`config.mk`:
```
export PLATFORM = asap7
export DESIGN_NAME = ctrl_sequencer
export DESIGN_NICKNAME = d
export VERILOG_FILES = /design/src/rtl/ctrl_sequencer.sv
export SDC_FILE = /design/constraint.sdc
export NUM_CORES = 1
export LEC_CHECK = 0
export BUFFER_PORTS_ARGS = -buffer_cell BUFx2_ASAP7_75t_R
export CAP_MARGIN = 20
export CORE_MARGIN = 1.2
export CORE_UTILIZATION = 44
export CORNER = BC
export DETAILED_ROUTE_END_ITERATION = 10
export HOLD_SLACK_MARGIN = 2.0
export PLACE_DENSITY = 0.7
export SYNTH_ARGS = -nofsm -noshare
export SYNTH_HDL_FRONTEND = slang
export SYNTH_SLANG_ARGS = --single-unit
```
`constraint.sdc`:
```
# times in ps, capacitances in fF
create_clock -name CLK -period 280 [get_ports CLK]
set_clock_uncertainty 20 [all_clocks]
set_input_delay 0 -clock CLK [delete_from_list [all_inputs] [get_ports CLK]]
set_output_delay 0 -clock CLK [all_outputs]
set_load 5 [all_outputs]
```
`src/rtl/ctrl_sequencer.sv`:
```
// ctrl_sequencer: multi-cycle fetch/decode/execute/memory/write-back controller.
// CTRL is registered from the next-state decode so it always matches STATE.
module ctrl_sequencer (
  input  logic        CLK,
  input  logic        RST,
  input  logic [31:0] INSTRUCTION,
  input  logic        ZERO,
  input  logic        MEM_READY,
  output logic [31:0] CTRL,
  output logic [2:0]  STATE,
  output logic [31:0] INSTR_COUNT,
  output logic        ILLEGAL
);
  typedef enum logic [2:0] {
    S_RESET  = 3'd0,
    S_FETCH  = 3'd1,
    S_DECODE = 3'd2,
    S_EXE    = 3'd3,
    S_MEM    = 3'd4,
    S_WB     = 3'd5
  } state_t;

  state_t      state_q, state_d;
  logic [31:0] ir_q, ir_d;
  logic        zero_q, zero_d;
  logic [31:0] ctrl_d;

  logic [5:0]  opcode, funct;
  logic        legal, mem_rd, mem_wr, is_push, reg_wr, sp_ld;
  logic        pc_sel_1, pc_sel_3, is_beq, is_bne, taken;
  logic [4:0]  alu_op;
  logic [4:0]  opnd_sel;  // {op2_sel_4, op2_sel_3, op2_sel_2, op2_sel_1, op1_sel_1}
  logic [2:0]  wa_sel;    // {wa_sel_3, wa_sel_2, wa_sel_1}
  logic [2:0]  wd_sel;    // {wd_sel_3, wd_sel_2, wd_sel_1}
  logic        ir_unused;

  // Decode works on the IR value that will be current next cycle, so the
  // registered control word lines up with the state it belongs to.
  assign ir_d      = (state_q == S_FETCH && MEM_READY) ? INSTRUCTION : ir_q;
  assign zero_d    = (state_q == S_EXE) ? ZERO : zero_q;
  assign opcode    = ir_d[31:26];
  assign funct     = ir_d[5:0];
  assign ir_unused = ^ir_d[25:6];
  assign taken     = (is_beq & zero_d) | (is_bne & ~zero_d);

  always_comb begin
    legal    = 1'b1;
    alu_op   = '0;
    opnd_sel = '0;
    mem_rd   = 1'b0;
    mem_wr   = 1'b0;
    is_push  = 1'b0;
    reg_wr   = 1'b0;
    wa_sel   = '0;
    wd_sel   = '0;
    sp_ld    = 1'b0;
    pc_sel_1 = 1'b1;
    pc_sel_3 = 1'b1;
    is_beq   = 1'b0;
    is_bne   = 1'b0;
    if (opcode == 6'h00) begin
      opnd_sel = 5'b10000;
      reg_wr   = 1'b1;
      wa_sel   = 3'b100;
      wd_sel   = 3'b100;
      case (funct)
        6'h20: alu_op = 5'd1;
        6'h22: alu_op = 5'd2;
        6'h2C: alu_op = 5'd3;
        6'h24: alu_op = 5'd6;
        6'h25: alu_op = 5'd7;
        6'h27: alu_op = 5'd8;
        6'h2A: alu_op = 5'd9;
        6'h01: begin alu_op = 5'd5; opnd_sel = 5'b01010; end
        6'h02: begin alu_op = 5'd4; opnd_sel = 5'b01010; end
        6'h08: begin reg_wr = 1'b0; wa_sel = '0; wd_sel = '0; pc_sel_1 = 1'b0; end
        default: legal = 1'b0;
      endcase
    end else begin
      case (opcode)
        6'h08: begin alu_op = 5'd1; opnd_sel = 5'b00100; reg_wr = 1'b1; wa_sel = 3'b101; wd_sel = 3'b100; end
        6'h1D: begin alu_op = 5'd3; opnd_sel = 5'b00100; reg_wr = 1'b1; wa_sel = 3'b101; wd_sel = 3'b100; end
        6'h0C: begin alu_op = 5'd6; reg_wr = 1'b1; wa_sel = 3'b101; wd_sel = 3'b100; end
        6'h0D: begin alu_op = 5'd7; reg_wr = 1'b1; wa_sel = 3'b101; wd_sel = 3'b100; end
        6'h0F: begin reg_wr = 1'b1; wa_sel = 3'b101; wd_sel = 3'b110; end
        6'h0A: begin alu_op = 5'd9; opnd_sel = 5'b00100; reg_wr = 1'b1; wa_sel = 3'b101; wd_sel = 3'b100; end
        6'h04: begin alu_op = 5'd2; opnd_sel = 5'b10000; is_beq = 1'b1; end
        6'h05: begin alu_op = 5'd2; opnd_sel = 5'b10000; is_bne = 1'b1; end
        6'h23: begin
          alu_op = 5'd1; opnd_sel = 5'b00100; mem_rd = 1'b1;
          reg_wr = 1'b1; wa_sel = 3'b101; wd_sel = 3'b101;
        end
        6'h2B: begin alu_op = 5'd1; opnd_sel = 5'b00100; mem_wr = 1'b1; end
        6'h02: pc_sel_3 = 1'b0;
        6'h03: begin pc_sel_3 = 1'b0; reg_wr = 1'b1; wa_sel = 3'b010; wd_sel = 3'b000; end
        6'h1B: begin alu_op = 5'd2; opnd_sel = 5'b01001; mem_wr = 1'b1; is_push = 1'b1; sp_ld = 1'b1; end
        6'h1C: begin
          alu_op = 5'd1; opnd_sel = 5'b01001; mem_rd = 1'b1; sp_ld = 1'b1;
          reg_wr = 1'b1; wa_sel = 3'b000; wd_sel = 3'b101;
        end
        default: legal = 1'b0;
      endcase
    end
  end

  always_comb begin
    state_d = state_q;
    case (state_q)
      S_RESET:  state_d = S_FETCH;
      S_FETCH:  if (MEM_READY) state_d = S_DECODE;
      S_DECODE: state_d = legal ? S_EXE : S_FETCH;
      S_EXE:    state_d = (mem_rd | mem_wr) ? S_MEM : S_WB;
      S_MEM:    if (MEM_READY) state_d = S_WB;
      S_WB:     state_d = S_FETCH;
      default:  state_d = S_RESET;
    endcase
  end

  // ALU/operand selects stay asserted through MEM and WB so the address and
  // write-back data from the combinational ALU remain stable.
  always_comb begin
    ctrl_d = '0;
    case (state_d)
      S_FETCH: begin
        ctrl_d[31] = 1'b1;
        ctrl_d[30] = 1'b1;
        ctrl_d[4]  = 1'b1;
      end
      S_DECODE: begin
        ctrl_d[7] = 1'b1;
        ctrl_d[6] = ~is_push;
      end
      S_EXE: ctrl_d[25:16] = {alu_op, opnd_sel};
      S_MEM: begin
        ctrl_d[25:16] = {alu_op, opnd_sel};
        ctrl_d[27]    = mem_rd;
        ctrl_d[4]     = mem_rd;
        ctrl_d[28]    = mem_wr;
        ctrl_d[5]     = mem_wr;
        ctrl_d[26]    = is_push;
        ctrl_d[29]    = is_push;
      end
      S_WB: begin
        ctrl_d[25:16] = {alu_op, opnd_sel};
        ctrl_d[15]    = sp_ld;
        ctrl_d[14:12] = wd_sel;
        ctrl_d[11:9]  = wa_sel;
        ctrl_d[8]     = reg_wr;
        ctrl_d[3]     = pc_sel_3;
        ctrl_d[2]     = taken;
        ctrl_d[1]     = pc_sel_1;
        ctrl_d[0]     = 1'b1;
      end
      default: ctrl_d = '0;
    endcase
  end

  always_ff @(posedge CLK) begin
    if (RST) begin
      state_q     <= S_RESET;
      ir_q        <= '0;
      zero_q      <= 1'b0;
      CTRL        <= '0;
      INSTR_COUNT <= '0;
      ILLEGAL     <= 1'b0;
    end else begin
      state_q <= state_d;
      ir_q    <= ir_d;
      zero_q  <= zero_d;
      CTRL    <= ctrl_d;
      ILLEGAL <= (state_d == S_DECODE) && !legal;
      if (state_d == S_WB) INSTR_COUNT <= INSTR_COUNT + 32'd1;
    end
  end

  assign STATE = state_q;

endmodule

```
## Word level (Yosys, flattened, before mapping)

Cells that the tools add are included.

- Bits in registers: 101
- Logic and storage cells: 125

- $add $sub $neg: 1
- Eq/ne operators: 34
- Muxes and demuxes: 42
- Bitwise logic cells: 10
- Reductions and logical operators: 26

Operators with widths:

| cell | number |
|---|---|
| 6-bit == test (second input constant) | 9 |
| 6-bit by 4-bit == test with 1-bit output (second input constant) | 6 |
| 4-bit one-hot mux with 9 select lines | 1 |
| 32-bit by 1-bit adder with 32-bit output (second input constant) | 1 |
| 32-bit two-way mux | 1 |
| 4-bit one-hot mux with 6 select lines | 1 |
| 1-bit two-way mux | 23 |
| 2-bit OR reduction | 11 |
| 6-bit by 2-bit == test with 1-bit output (second input constant) | 3 |
| 6-bit by 5-bit == test with 1-bit output (second input constant) | 3 |
| 3-bit two-way mux | 5 |
| 5-bit two-way mux | 3 |
| 3-bit one-hot mux with 5 select lines | 1 |
| 5-bit one-hot mux with 3 select lines | 1 |
| 14-bit OR reduction | 1 |
| 3-bit by 2-bit == test with 1-bit output (second input constant) | 4 |
| 3-bit == test (second input constant) | 4 |
| 6-bit by 3-bit == test with 1-bit output (second input constant) | 2 |
| 10-bit OR reduction | 1 |
| 5-bit OR reduction | 2 |
| 3-bit one-hot mux with 3 select lines | 1 |
| 3-bit OR reduction | 3 |
| 9-bit OR reduction | 1 |
| 7-bit OR reduction | 1 |
| other kinds (13) | 24 |

## Longest topological paths before layout

Gate-level depths: netlist of the first run.

- Depth in word-level cells: 14
- Depth in mapped cells: 10

## Least setup slack after synthesis of the first run

Ideal clock, no wire load.

- Kind: register to register
- Start point: register state_q[2] (netlist: STATE[2])
- End point: register INSTR_COUNT[26]
- Arrival: 265.0 ps
- Data required time: 244.6 ps
- Slack: -20.3 ps
- Cell stages (with the launch flop): 10
- Period minus slack after synthesis: 300.3 ps
- Path through: DFFHQNx1 -> AND2x4 -> AND5x1 -> AO21x2 -> AND4x2 -> OR5x2 -> AO21x2 -> BUFx6f -> OR4x1 -> NAND2x1

- Longest elaborated chain between the ends: 11
- Elaborated cells on any way between the ends: 52

Ends and longest elaborated chain:

| item | RTL line | text |
|---|---|---|
| start, declared | 23 | `state_t state_q, state_d;` |
| start signal, assigned | 167 | `state_q <= state_d;` |
| 3-bit by 1-bit == test with 1-bit output | 39, 108 |  |
| 1-bit logical AND | 39 | `assign ir_d = (state_q == S_FETCH && MEM_READY) ? INSTRUCTION : ir_q;` |
| 32-bit two-way mux | 39 |  |
| 6-bit by 5-bit == test with 1-bit output / 6-bit == test (equally long branches) | 80 | `case (opcode)` |
| 2-bit OR reduction (no source line) | n/a |  |
| 1-bit two-way mux | 80 |  |
| 1-bit two-way mux | 61 | `if (opcode == 6'h00) begin` |
| 1-bit OR | 112 | `S_EXE: state_d = (mem_rd \| mem_wr) ? S_MEM : S_WB;` |
| 1-bit two-way mux | 112 |  |
| 3-bit one-hot mux with 5 select lines (*) | 108 | `case (state_q)` |
| 3-bit == test (*) | 172 | `if (state_d == S_WB) INSTR_COUNT <= INSTR_COUNT + 32'd1;` |
| end signal, assigned | 172 |  |
| end, declared | 11 | `output logic [31:0] INSTR_COUNT,` |

Mark *: on every way between the ends. The rest lies on a longest branch, timed or not.
A chain may end at the register's enable or synchronous reset.

## Final worst setup path of the first run

- Start point: register state_q[1] (netlist: STATE[1])
- End point: register INSTR_COUNT[26]

The elaborated chain is that of the path after synthesis.

==> results of run 1 <==
## kinds of logic (layout without fill, tap and decap cells)
family,Yosys count,after routing,share of synthesized area [%]
other,1,1,0.0674
buffers and inverters,113,311,9.59
DFF,77,77,34.6
AOI/OAI and AO/OA,123,124,22.3
xor gates and xnor gates,13,13,3.23
and+or+nand+nor,206,206,30.2
## flip-flops by register name (all words and copies together), names as in the netlist
signal and cells:
INSTR_COUNT 32, ILLEGAL 1, STATE 3, ir_q 12, CTRL 28, zero_q 1
## through the flow
stage	setup WS [ps]	hold WS, ps
finish	-9.37	3.44
global route	-15.0	2.67
CTS	-7.88	2.34
detailed placement	-27.7	13.4
global placement	-23.9	12.6
floorplan	-16.6	-1.20
## critical path: cells and delay by family (launching register included)
kind            cells  cell delay (ps)
compound gates      1               26
buf+inv             3               42
flops               1               47
simple gates        6              143
## per-layer routing
metal | routed length [um] | up-vias | global-route usage, %
M7 | 0 | - | 0
M6 | 0 | 0 | 0
M5 | 61 | 2 | 3.10
M4 | 166 | 64 | 2.54
M3 | 718 | 381 | 16.6
M2 | 594 | 2950 | 20.7
M1 | - | 2222 | -
## cells in the mapped netlist, drive strengths merged, types with 4 or more instances
library cell  instances  share of area, %
INV                  83               5.6
DFFHQN               77                35
AND2                 41               5.8
OR3                  33               4.4
AND3                 30               4.0
AO21                 30               4.1
BUF                  30               4.0
OAI21                22               4.0
NAND2                21               3.0
OA21                 21               3.3
NOR2                 20               2.8
OA211                20               3.6
OR4                  15               2.4
AND4                 14               2.2
AOI21                12               2.2
OR2                  11               1.5
XNOR2                11               2.7
OR5                   9               1.6
AND5                  8               1.4
AO31                  5               1.8
NOR3                  4              0.99
## power groups by stage
stage / Clock [mW] / Sequential (mW) / Combinational [mW]
after detailed placement: 0 / 0.449 / 0.227
final: 0.303 / 0.434 / 0.259
after global routing: 0.320 / 0.433 / 0.266
after floorplan: 0 / 0.448 / 0.169
after global placement: 0 / 0.449 / 0.226
after CTS: 0.306 / 0.433 / 0.246
## timing repair
action | in CTS | in global routing
pin swaps | 7 | 22
resized for setup | 15 | 8
setup buffers | 10 | 12
hold endpoints to repair | 42 | 0
cloned | 1 | 1
setup endpoints to repair | 39 | 44
hold buffers | 33 | 0
## worst min-delay path by stage
| stage | from | endpoint | slack (ps) | cells past startpoint |
|---|---|---|---|---|
| 2_1_floorplan | ZERO | zero_q | -1 | 2 |
| 3_3_place_gp | INSTRUCTION[2] | ir_q[2] | 13 | 2 |
| 3_5_place_dp | INSTRUCTION[2] | ir_q[2] | 13 | 2 |
| 4_1_cts | INSTRUCTION[28] | ir_q[28] | 2 | 7 |
| 5_1_grt | INSTRUCTION[28] | ir_q[28] | 3 | 7 |
| 6_report | INSTRUCTION[28] | ir_q[28] | 3 | 7 |
## layout make-up
cell class,count,area [um2],share of cell area (%)
clock buffers,15,1.81,2.12
tie cells,1,0.0437,0.0512
multi-input cells,343,37.0,43.3
inverters,83,3.67,4.30
clock inverters,1,0.102,0.119
flip-flops and latches,77,22.5,26.3
well taps,88,2.57,3.00
repair buffers,212,17.8,20.8
==> flow_metrics.tcl, run 1 <==
set metrics [dict create \
    combinationalPowerShare_pct 26.0 \
    diodes 0 \
    totalPowerFinal_mw 0.995 \
    r2r_end "INSTR_COUNT[26]" \
    fin_cells 820 \
    syn_inst 533 \
    setup_ws_ps -9.37 \
    clock_tree.root_cell "BUFx4" \
    min_path_type "in2reg" \
    crit_path_end_kind "flop" \
    cts_max_path_buffers 2 \
    yosysSeqAreaShare_pct 34.6 \
    p_int_mw 0.715 \
    cts_sinks 77 \
    vias_per_cell 6.85 \
    drt_iter0_drc 146 \
    cp.required_ps 300 \
    grt_pass1_vias 5079 \
    clk_pin_slew_worst_paths_ps 18 \
    maxSlewHeadroom_pct 75.8 \
    finalMaxSlewViolations 0 \
    cp_slowest_cell "DFFHQNx1" \
    wl_mm 1.54 \
    layout-drive-gt1-share_pct 50.5 \
    reg2reg_from "STATE[1]" \
    p_sw_share_pct 28.1 \
    cts-buffers-inserted 9 \
    syn_avg_cell_area_um2 0.122 \
    final_common_cell "BUFx2" \
    critical_path.max_fanout 7 \
    num_vias 5619 \
    yosys.cell_types.count 44 \
    wl_per_cell_um 1.88 \
    synth_seq_cells 77 \
    start_util_pct 45.2 \
    pin_count 104 \
    final_cell_mix "BUFx2 (117), INVx1 (81), BUFx3 (80), DFFHQNx1 (75), AND2x2 (37)" \
    rsz0062_at_grt "yes" \
    clock_latency_ps 48 \
    drc_errors 0 \
    cp_cell_sequence "INVx2 > BUFx3 > OR4x1 > AND2x2 > AND4x2 > OR5x2 > AO21x2 > BUFx6f > OR4x1 > NAND2x1" \
    cpMostUsedCell "OR4x1" \
    htree_levels 3 \
    powerDensity_mw_per_mm2 11600 \
    crit_start "STATE[1]" \
    row_count 44 \
    setup_viol 17 \
    die_area_um2 212 \
    peakVddDrop_mv 3.34 \
    fin_crit_sh_pct 103 \
    hpwlAfterDp_mm 1.16 \
    yosysWarnings 1 \
    violations "setup timing" \
    core_area_um2 144 \
    crit_end "INSTR_COUNT[26]" \
    final-hold-violation-count 0 \
    tritoncts "done" \
    clkPwrFrac_pct 30.4 \
    firstDrtPassIters 4 \
    arrival_ps 309 \
    dieHeight_um 14.5 \
    drtAntennaViolNets 0 \
    setup_tns_ps -66.7 \
    max_stage_delay_ps 47 \
    switching_power_mw 0.280 \
    seqPwrFrac_pct 43.6 \
    gp_congestion 0.650 \
    grt-ovfl-total 0 \
    fin_util_pct 59.5 \
    die_width_um 14.5 \
    status "finished, violations left" \
    tightestPinTransition_ps 77.5 \
    grt_max_degree 26 \
    nFillCells 760 \
    fin_crit_ps 289 \
    nets 763 \
    cp-start-kind "flop" \
    grt_first_pass_wirelength_mm 2.44 \
    syn-num-nets 569 \
    rrSetupSlack_ps -9 \
    max_cap_viol_count 0 \
    area_growth_pct 31.6 \
    grt_usage_pct 8.80 \
    place_inst 747 \
    p_leak_nw 60.9 \
    portBuffers 82 \
    fin_area_um2 85.5 \
    r2r_cells 10 \
    postPlaceCellArea_um2 77.8 \
    async_flop_share_pct 0 \
    crit_type "reg2reg" \
    netlist_area_um2 64.9 \
    synth-main-ff-cell "DFFHQNx1" \
    fmax_mhz 3460 \
]
No activity file was read; power rests on OpenSTA's default activity.
==> run 2: changes to the inputs <==
--- a/config.mk
+++ b/config.mk
@@ -6,4 +6,5 @@
 export NUM_CORES = 1
 export LEC_CHECK = 0
+export ABC_CLOCK_PERIOD_IN_PS = 280
 export BUFFER_PORTS_ARGS = -buffer_cell BUFx2_ASAP7_75t_R
 export CAP_MARGIN = 20
@@ -12,5 +13,5 @@
 export CORNER = BC
 export DETAILED_ROUTE_END_ITERATION = 10
-export HOLD_SLACK_MARGIN = 2.0
+export HOLD_SLACK_MARGIN = 5.0
 export PLACE_DENSITY = 0.7
 export SYNTH_ARGS = -nofsm -noshare
==> constraint.sdc (replaced) <==
# times in ps, capacitances in fF
create_clock -name CLK -period 280 [get_ports CLK]
set_clock_uncertainty 20 [all_clocks]
set_input_delay 56 -clock CLK [delete_from_list [all_inputs] [get_ports CLK]]
set_output_delay 56 -clock CLK [all_outputs]
set_load 5 [all_outputs]
==> flow_metrics.tcl, run 2 (synthesized netlist as in run 1, its figures left out) <==
set metrics [dict create \
    grt_usage_pct 8.59 \
    hpwlAfterDp_mm 1.17 \
    htree_levels 3 \
    tightestPinTransition_ps 80.2 \
    drtAntennaViolNets 0 \
    clk_pin_slew_worst_paths_ps 19 \
    die_width_um 14.5 \
    status "finished, violations left" \
    nFillCells 767 \
    holdPathStages 2 \
    final_cell_mix "BUFx3 (88), BUFx2 (83), INVx1 (81), DFFHQNx1 (76), AND2x2 (37)" \
    setup_ws_ps -16.3 \
    wl_per_cell_um 1.85 \
    row_count 44 \
    cts_sinks 77 \
    fin_crit_ps 296 \
    crit_start "STATE[0]" \
    totalPowerFinal_mw 0.986 \
    crit_path_end_kind "flop" \
    peakVddDrop_mv 3.65 \
    grt_first_pass_wirelength_mm 2.35 \
    clock_tree.root_cell "BUFx4" \
    area_growth_pct 29.8 \
    clock_latency_ps 49 \
    rsz0062_at_grt "yes" \
    drt_iter0_drc 103 \
    layout.area.seq_um2 22.5 \
    maxSlewHeadroom_pct 75.0 \
    final_common_cell "BUFx3" \
    tritoncts "done" \
    diodes 0 \
    grt_max_degree 24 \
    dieHeight_um 14.5 \
    final-hold-violation-count 0 \
    gp_congestion 0.624 \
    portBuffers 82 \
    rrSetupSlack_ps -16 \
    largest_reg_flops 32 \
    fmax_mhz 3370 \
    reg2reg_from "STATE[0]" \
    hold_path_end "STATE[1]" \
    num_vias 5440 \
    setup_viol 46 \
    finalMaxSlewViolations 0 \
    cp-start-kind "flop" \
    dpl_worst_slack_ps -43.2 \
    regMostFlops "INSTR_COUNT" \
    core_area_um2 144 \
    violations "setup timing" \
    grt_pass1_vias 5030 \
    drc_errors 0 \
    r2r_end "INSTR_COUNT[30]" \
    cts-buffers-inserted 9 \
    min_path_type "in2reg" \
    postCtsHoldBufs 0 \
    start_util_pct 45.2 \
    cts_max_path_buffers 2 \
    pin_count 104 \
    powerDensity_mw_per_mm2 11700 \
    setup_tns_ps -328 \
    cp.required_ps 301 \
    vias_per_cell 6.80 \
    layout-drive-gt1-share_pct 48.3 \
    firstDrtPassIters 4 \
    hold_start "RST" \
    reg_top3 "INSTR_COUNT x32, CTRL x28, ir_q x12" \
    crit_type "reg2reg" \
    grt-ovfl-total 0 \
    multiInputGateArea_um2 36.7 \
    r2r_cells 11 \
    p_leak_nw 61.0 \
    arrival_ps 317 \
    max_cap_viol_count 0 \
    holdWs_ps 10.5 \
    critical_path.max_fanout 6 \
    wl_mm 1.48 \
    fin_crit_sh_pct 106 \
    nets 743 \
    die_area_um2 212 \
]
## run 2: routing by layer
layer / global-route usage (%) / wire (um) / up-vias / part of all wire (%)
M3: 16.5 / 688 / 361 / 46
M2: 19.9 / 582 / 2831 / 39
M5: 2.89 / 53 / 0 / 3.6
M6: 0 / 0 / 0 / 0
M4: 2.49 / 155 / 65 / 10
M7: 0 / 0 / - / 0
M1: - / - / 2183 / -
## run 2: worst max path at each step
| stage | endpoint | depth (start not counted) |
|---|---|---|
| 5_1_grt | INSTR_COUNT[22] | 12 |
| 4_1_cts | INSTR_COUNT[31] | 10 |
| 3_5_place_dp | CTRL[21] | 11 |
| 6_report | INSTR_COUNT[30] | 11 |
| 3_3_place_gp | CTRL[21] | 11 |
| 2_1_floorplan | INSTR_COUNT[26] | 10 |
## run 2: layout make-up
| class | instances | area share, % |
|---|---|---|
| Tie cell | 1 | 0.0519 |
| Clock inverter | 4 | 0.398 |
| Multi-Input combinational cell | 343 | 43.5 |
| Tap cell | 88 | 3.05 |
| Timing Repair Buffer | 192 | 20.1 |
| Sequential cell | 77 | 26.7 |
| Clock buffer | 12 | 1.83 |
| Inverter | 83 | 4.34 |
## run 2: power breakdown
group	switching, mW	internal [mW]	leakage (nW)
logic	0.123	0.129	46.7
registers	0.00735	0.425	12.7
clock network	0.156	0.146	1.52
## run 2: what timing repair did
| action | CTS | global route |
|---|---|---|
| setup endpoints to repair | 42 | 51 |
| gates cloned | 3 | 0 |
| setup buffers | 15 | 2 |
| pin swaps | 25 | 25 |
| gates resized for setup | 17 | 7 |
## run 2: stage by stage
step / area (um2) / utilization [%] / std cells
2_1_floorplan: 65.0 / - / 533
3_3_place_gp: 79.4 / 55.3 / 764
3_5_place_dp: 79.4 / 55.3 / 764
4_1_cts: 83.8 / 58.4 / 798
5_1_grt: 84.2 / 58.6 / 800
6_report: 84.2 / 58.6 / 800
## run 2: critical path, cell delays in order (launching register included)
cell and delay [ps]:
DFFHQNx1 48, BUFx3 20, BUFx6f 13, OR4x1 29
BUFx3 17, NAND2x2 9, AND4x1 26, OR5x2 25
AO21x2 27, BUFx3 20, OR3x1 13, AND3x1 17
==> run 3: changes to the inputs <==
CORE_ASPECT_RATIO = 0.8   (was unset)
==> flow_metrics.tcl, run 3 (synthesized netlist as in run 1, its figures left out) <==
set metrics [dict create \
    switching_power_mw 0.282 \
    arrival_ps 313 \
    seqPwrFrac_pct 41.1 \
    combinationalPowerShare_pct 23.3 \
    area_growth_pct 29.0 \
    clock_latency_ps 49 \
    tritoncts "done" \
    cp.required_ps 300 \
    clkPwrFrac_pct 35.6 \
    layout-drive-gt1-share_pct 48.3 \
    cp_slowest_cell "DFFHQNx2" \
    reg2reg_from "STATE[0]" \
    final_common_cell "BUFx3" \
    p_leak_nw 61.3 \
    cp-start-kind "flop" \
    portBuffers 82 \
    fin_crit_sh_pct 105 \
    htree_levels 3 \
    fin_util_pct 58.9 \
    largest_reg_flops 32 \
    gp_congestion 0.617 \
    vias_per_cell 6.96 \
    p_sw_share_pct 26.7 \
    max_stage_delay_ps 58 \
    wl_m2_um 646 \
    m2_usage_pct 21.6 \
    r2r_end "INSTR_COUNT[21]" \
    die_area_um2 212 \
    hpwlAfterDp_mm 1.16 \
    critical_path.max_fanout 6 \
    max_cap_viol_count 0 \
    worst-path-buf-inv 4 \
    violations "setup timing" \
    cp_cell_sequence "BUFx6f > OR4x1 > BUFx3 > NAND2x2 > AND4x1 > OR5x2 > AO21x2 > BUFx6f > BUFx6f > XNOR2x1 > AND2x2" \
    p_int_mw 0.773 \
    num_vias 5487 \
    dr_wl_m4_um 173 \
    clk_pin_slew_worst_paths_ps 19 \
    clock_tree.root_cell "BUFx4" \
    crit_end "INSTR_COUNT[21]" \
    totalPowerFinal_mw 1.06 \
    fin_area_um2 83.7 \
    pin_count 104 \
    setup_tns_ps -237 \
    grt_max_degree 33 \
    diodes 0 \
    firstDrtPassIters 4 \
    setup_viol 45 \
    postPlaceCellArea_um2 78.1 \
    use_m4_pct 2.73 \
    cp_top_family "simple AND/OR/NAND/NOR gates" \
    crit_cells 11 \
    final_cell_mix "BUFx3 (92), BUFx2 (83), INVx1 (81), DFFHQNx1 (75), AND2x2 (38)" \
    core_area_um2 142 \
    min_path_type "in2reg" \
    reg_top3 "INSTR_COUNT x32, CTRL x28, ir_q x12" \
    finalMaxSlewViolations 0 \
    dieHeight_um 13.3 \
    row_count 39 \
    powerDensity_mw_per_mm2 12600 \
    grt_pass1_vias 5017 \
    setup_ws_ps -13.0 \
    m3WireLength_um 640 \
    m3_usage_pct 14.9 \
    regMostFlops "INSTR_COUNT" \
    final-hold-violation-count 0 \
    crit_start "STATE[0]" \
    grt_first_pass_wirelength_mm 2.42 \
    rsz0062_at_grt "yes" \
    nets 742 \
    start_util_pct 45.7 \
    fmax_mhz 3410 \
    cts-buffers-inserted 9 \
    maxSlewHeadroom_pct 79.7 \
    crit_path_end_kind "flop" \
    wl_mm 1.52 \
    wl_per_cell_um 1.93 \
    tightestPinTransition_ps 65.1 \
    cts_max_path_buffers 2 \
    r2r_cells 11 \
    cts_sinks 77 \
    busiest_layer "M2" \
    peakVddDrop_mv 4.33 \
    cpMostUsedCell "BUFx6f" \
    drt_iter0_drc 114 \
    rrSetupSlack_ps -13 \
    crit_type "reg2reg" \
    die_width_um 16.0 \
    status "finished, violations left" \
    fin_crit_ps 293 \
    grt_usage_pct 8.58 \
    grt-ovfl-total 0 \
    drc_errors 0 \
    drtAntennaViolNets 0 \
]
==> run 3: power by group through the flow <==
stage	Sequential, mW	Clock [mW]	Combinational, mW
2_1_floorplan	0.448	0	0.163
3_5_place_dp	0.448	0	0.231
6_report	0.434	0.376	0.246
4_1_cts	0.433	0.381	0.241
3_3_place_gp	0.448	0	0.230
5_1_grt	0.434	0.392	0.254
==> run 3: what timing repair did <==
item / CTS / global route
gates resized for setup: 21 / 7
gates cloned: 4 / 1
hold buffers: 0 / 0
pin swaps: 12 / 20
endpoints found under the setup margin: 46 / 54
setup buffers: 15 / 6
==> run 3: how the worst min path moves through the flow <==
stage	startpoint	to	slack [ps]	cells past startpoint
after CTS	RST	ir_q[0]	9	2
after floorplan	INSTR_COUNT[20]	INSTR_COUNT[20]	26	2
after global routing	RST	ir_q[0]	8	2
after detailed placement	INSTR_COUNT[31]	INSTR_COUNT[31]	27	3
after global placement	INSTR_COUNT[31]	INSTR_COUNT[31]	26	3
final	RST	ir_q[3]	10	2
==> run 3: metrics by stage <==
stage	setup slack (ps)	instances	hold slack (ps)
2_1_floorplan	-17.8	533	26.2
3_3_place_gp	-45.3	747	25.6
3_5_place_dp	-49.8	747	26.8
4_1_cts	-9.37	781	8.52
5_1_grt	-19.4	788	8.08
6_report	-13.0	788	10.4
==> run 3: routing by layer <==
layer / part of all wire (%) / vias up
M1: - / 2181
M2: 43 / 2824
M3: 42 / 417
M4: 11 / 65
M5: 3.8 / 0
M6: 0 / 0
M7: 0 / -
==> run 3: final cells by class <==
type / instances / area (um2)
Sequential cell: 77 / 22.5
Clock inverter: 2 / 0.190
Tap cell: 78 / 2.27
Clock buffer: 13 / 2.26
Inverter: 83 / 3.69
Timing Repair Buffer: 189 / 16.1
Multi-Input combinational cell: 344 / 36.6
Tie cell: 1 / 0.0437
Timing Repair inverter: 1 / 0.0583
Fill cell: 745 / 58.4
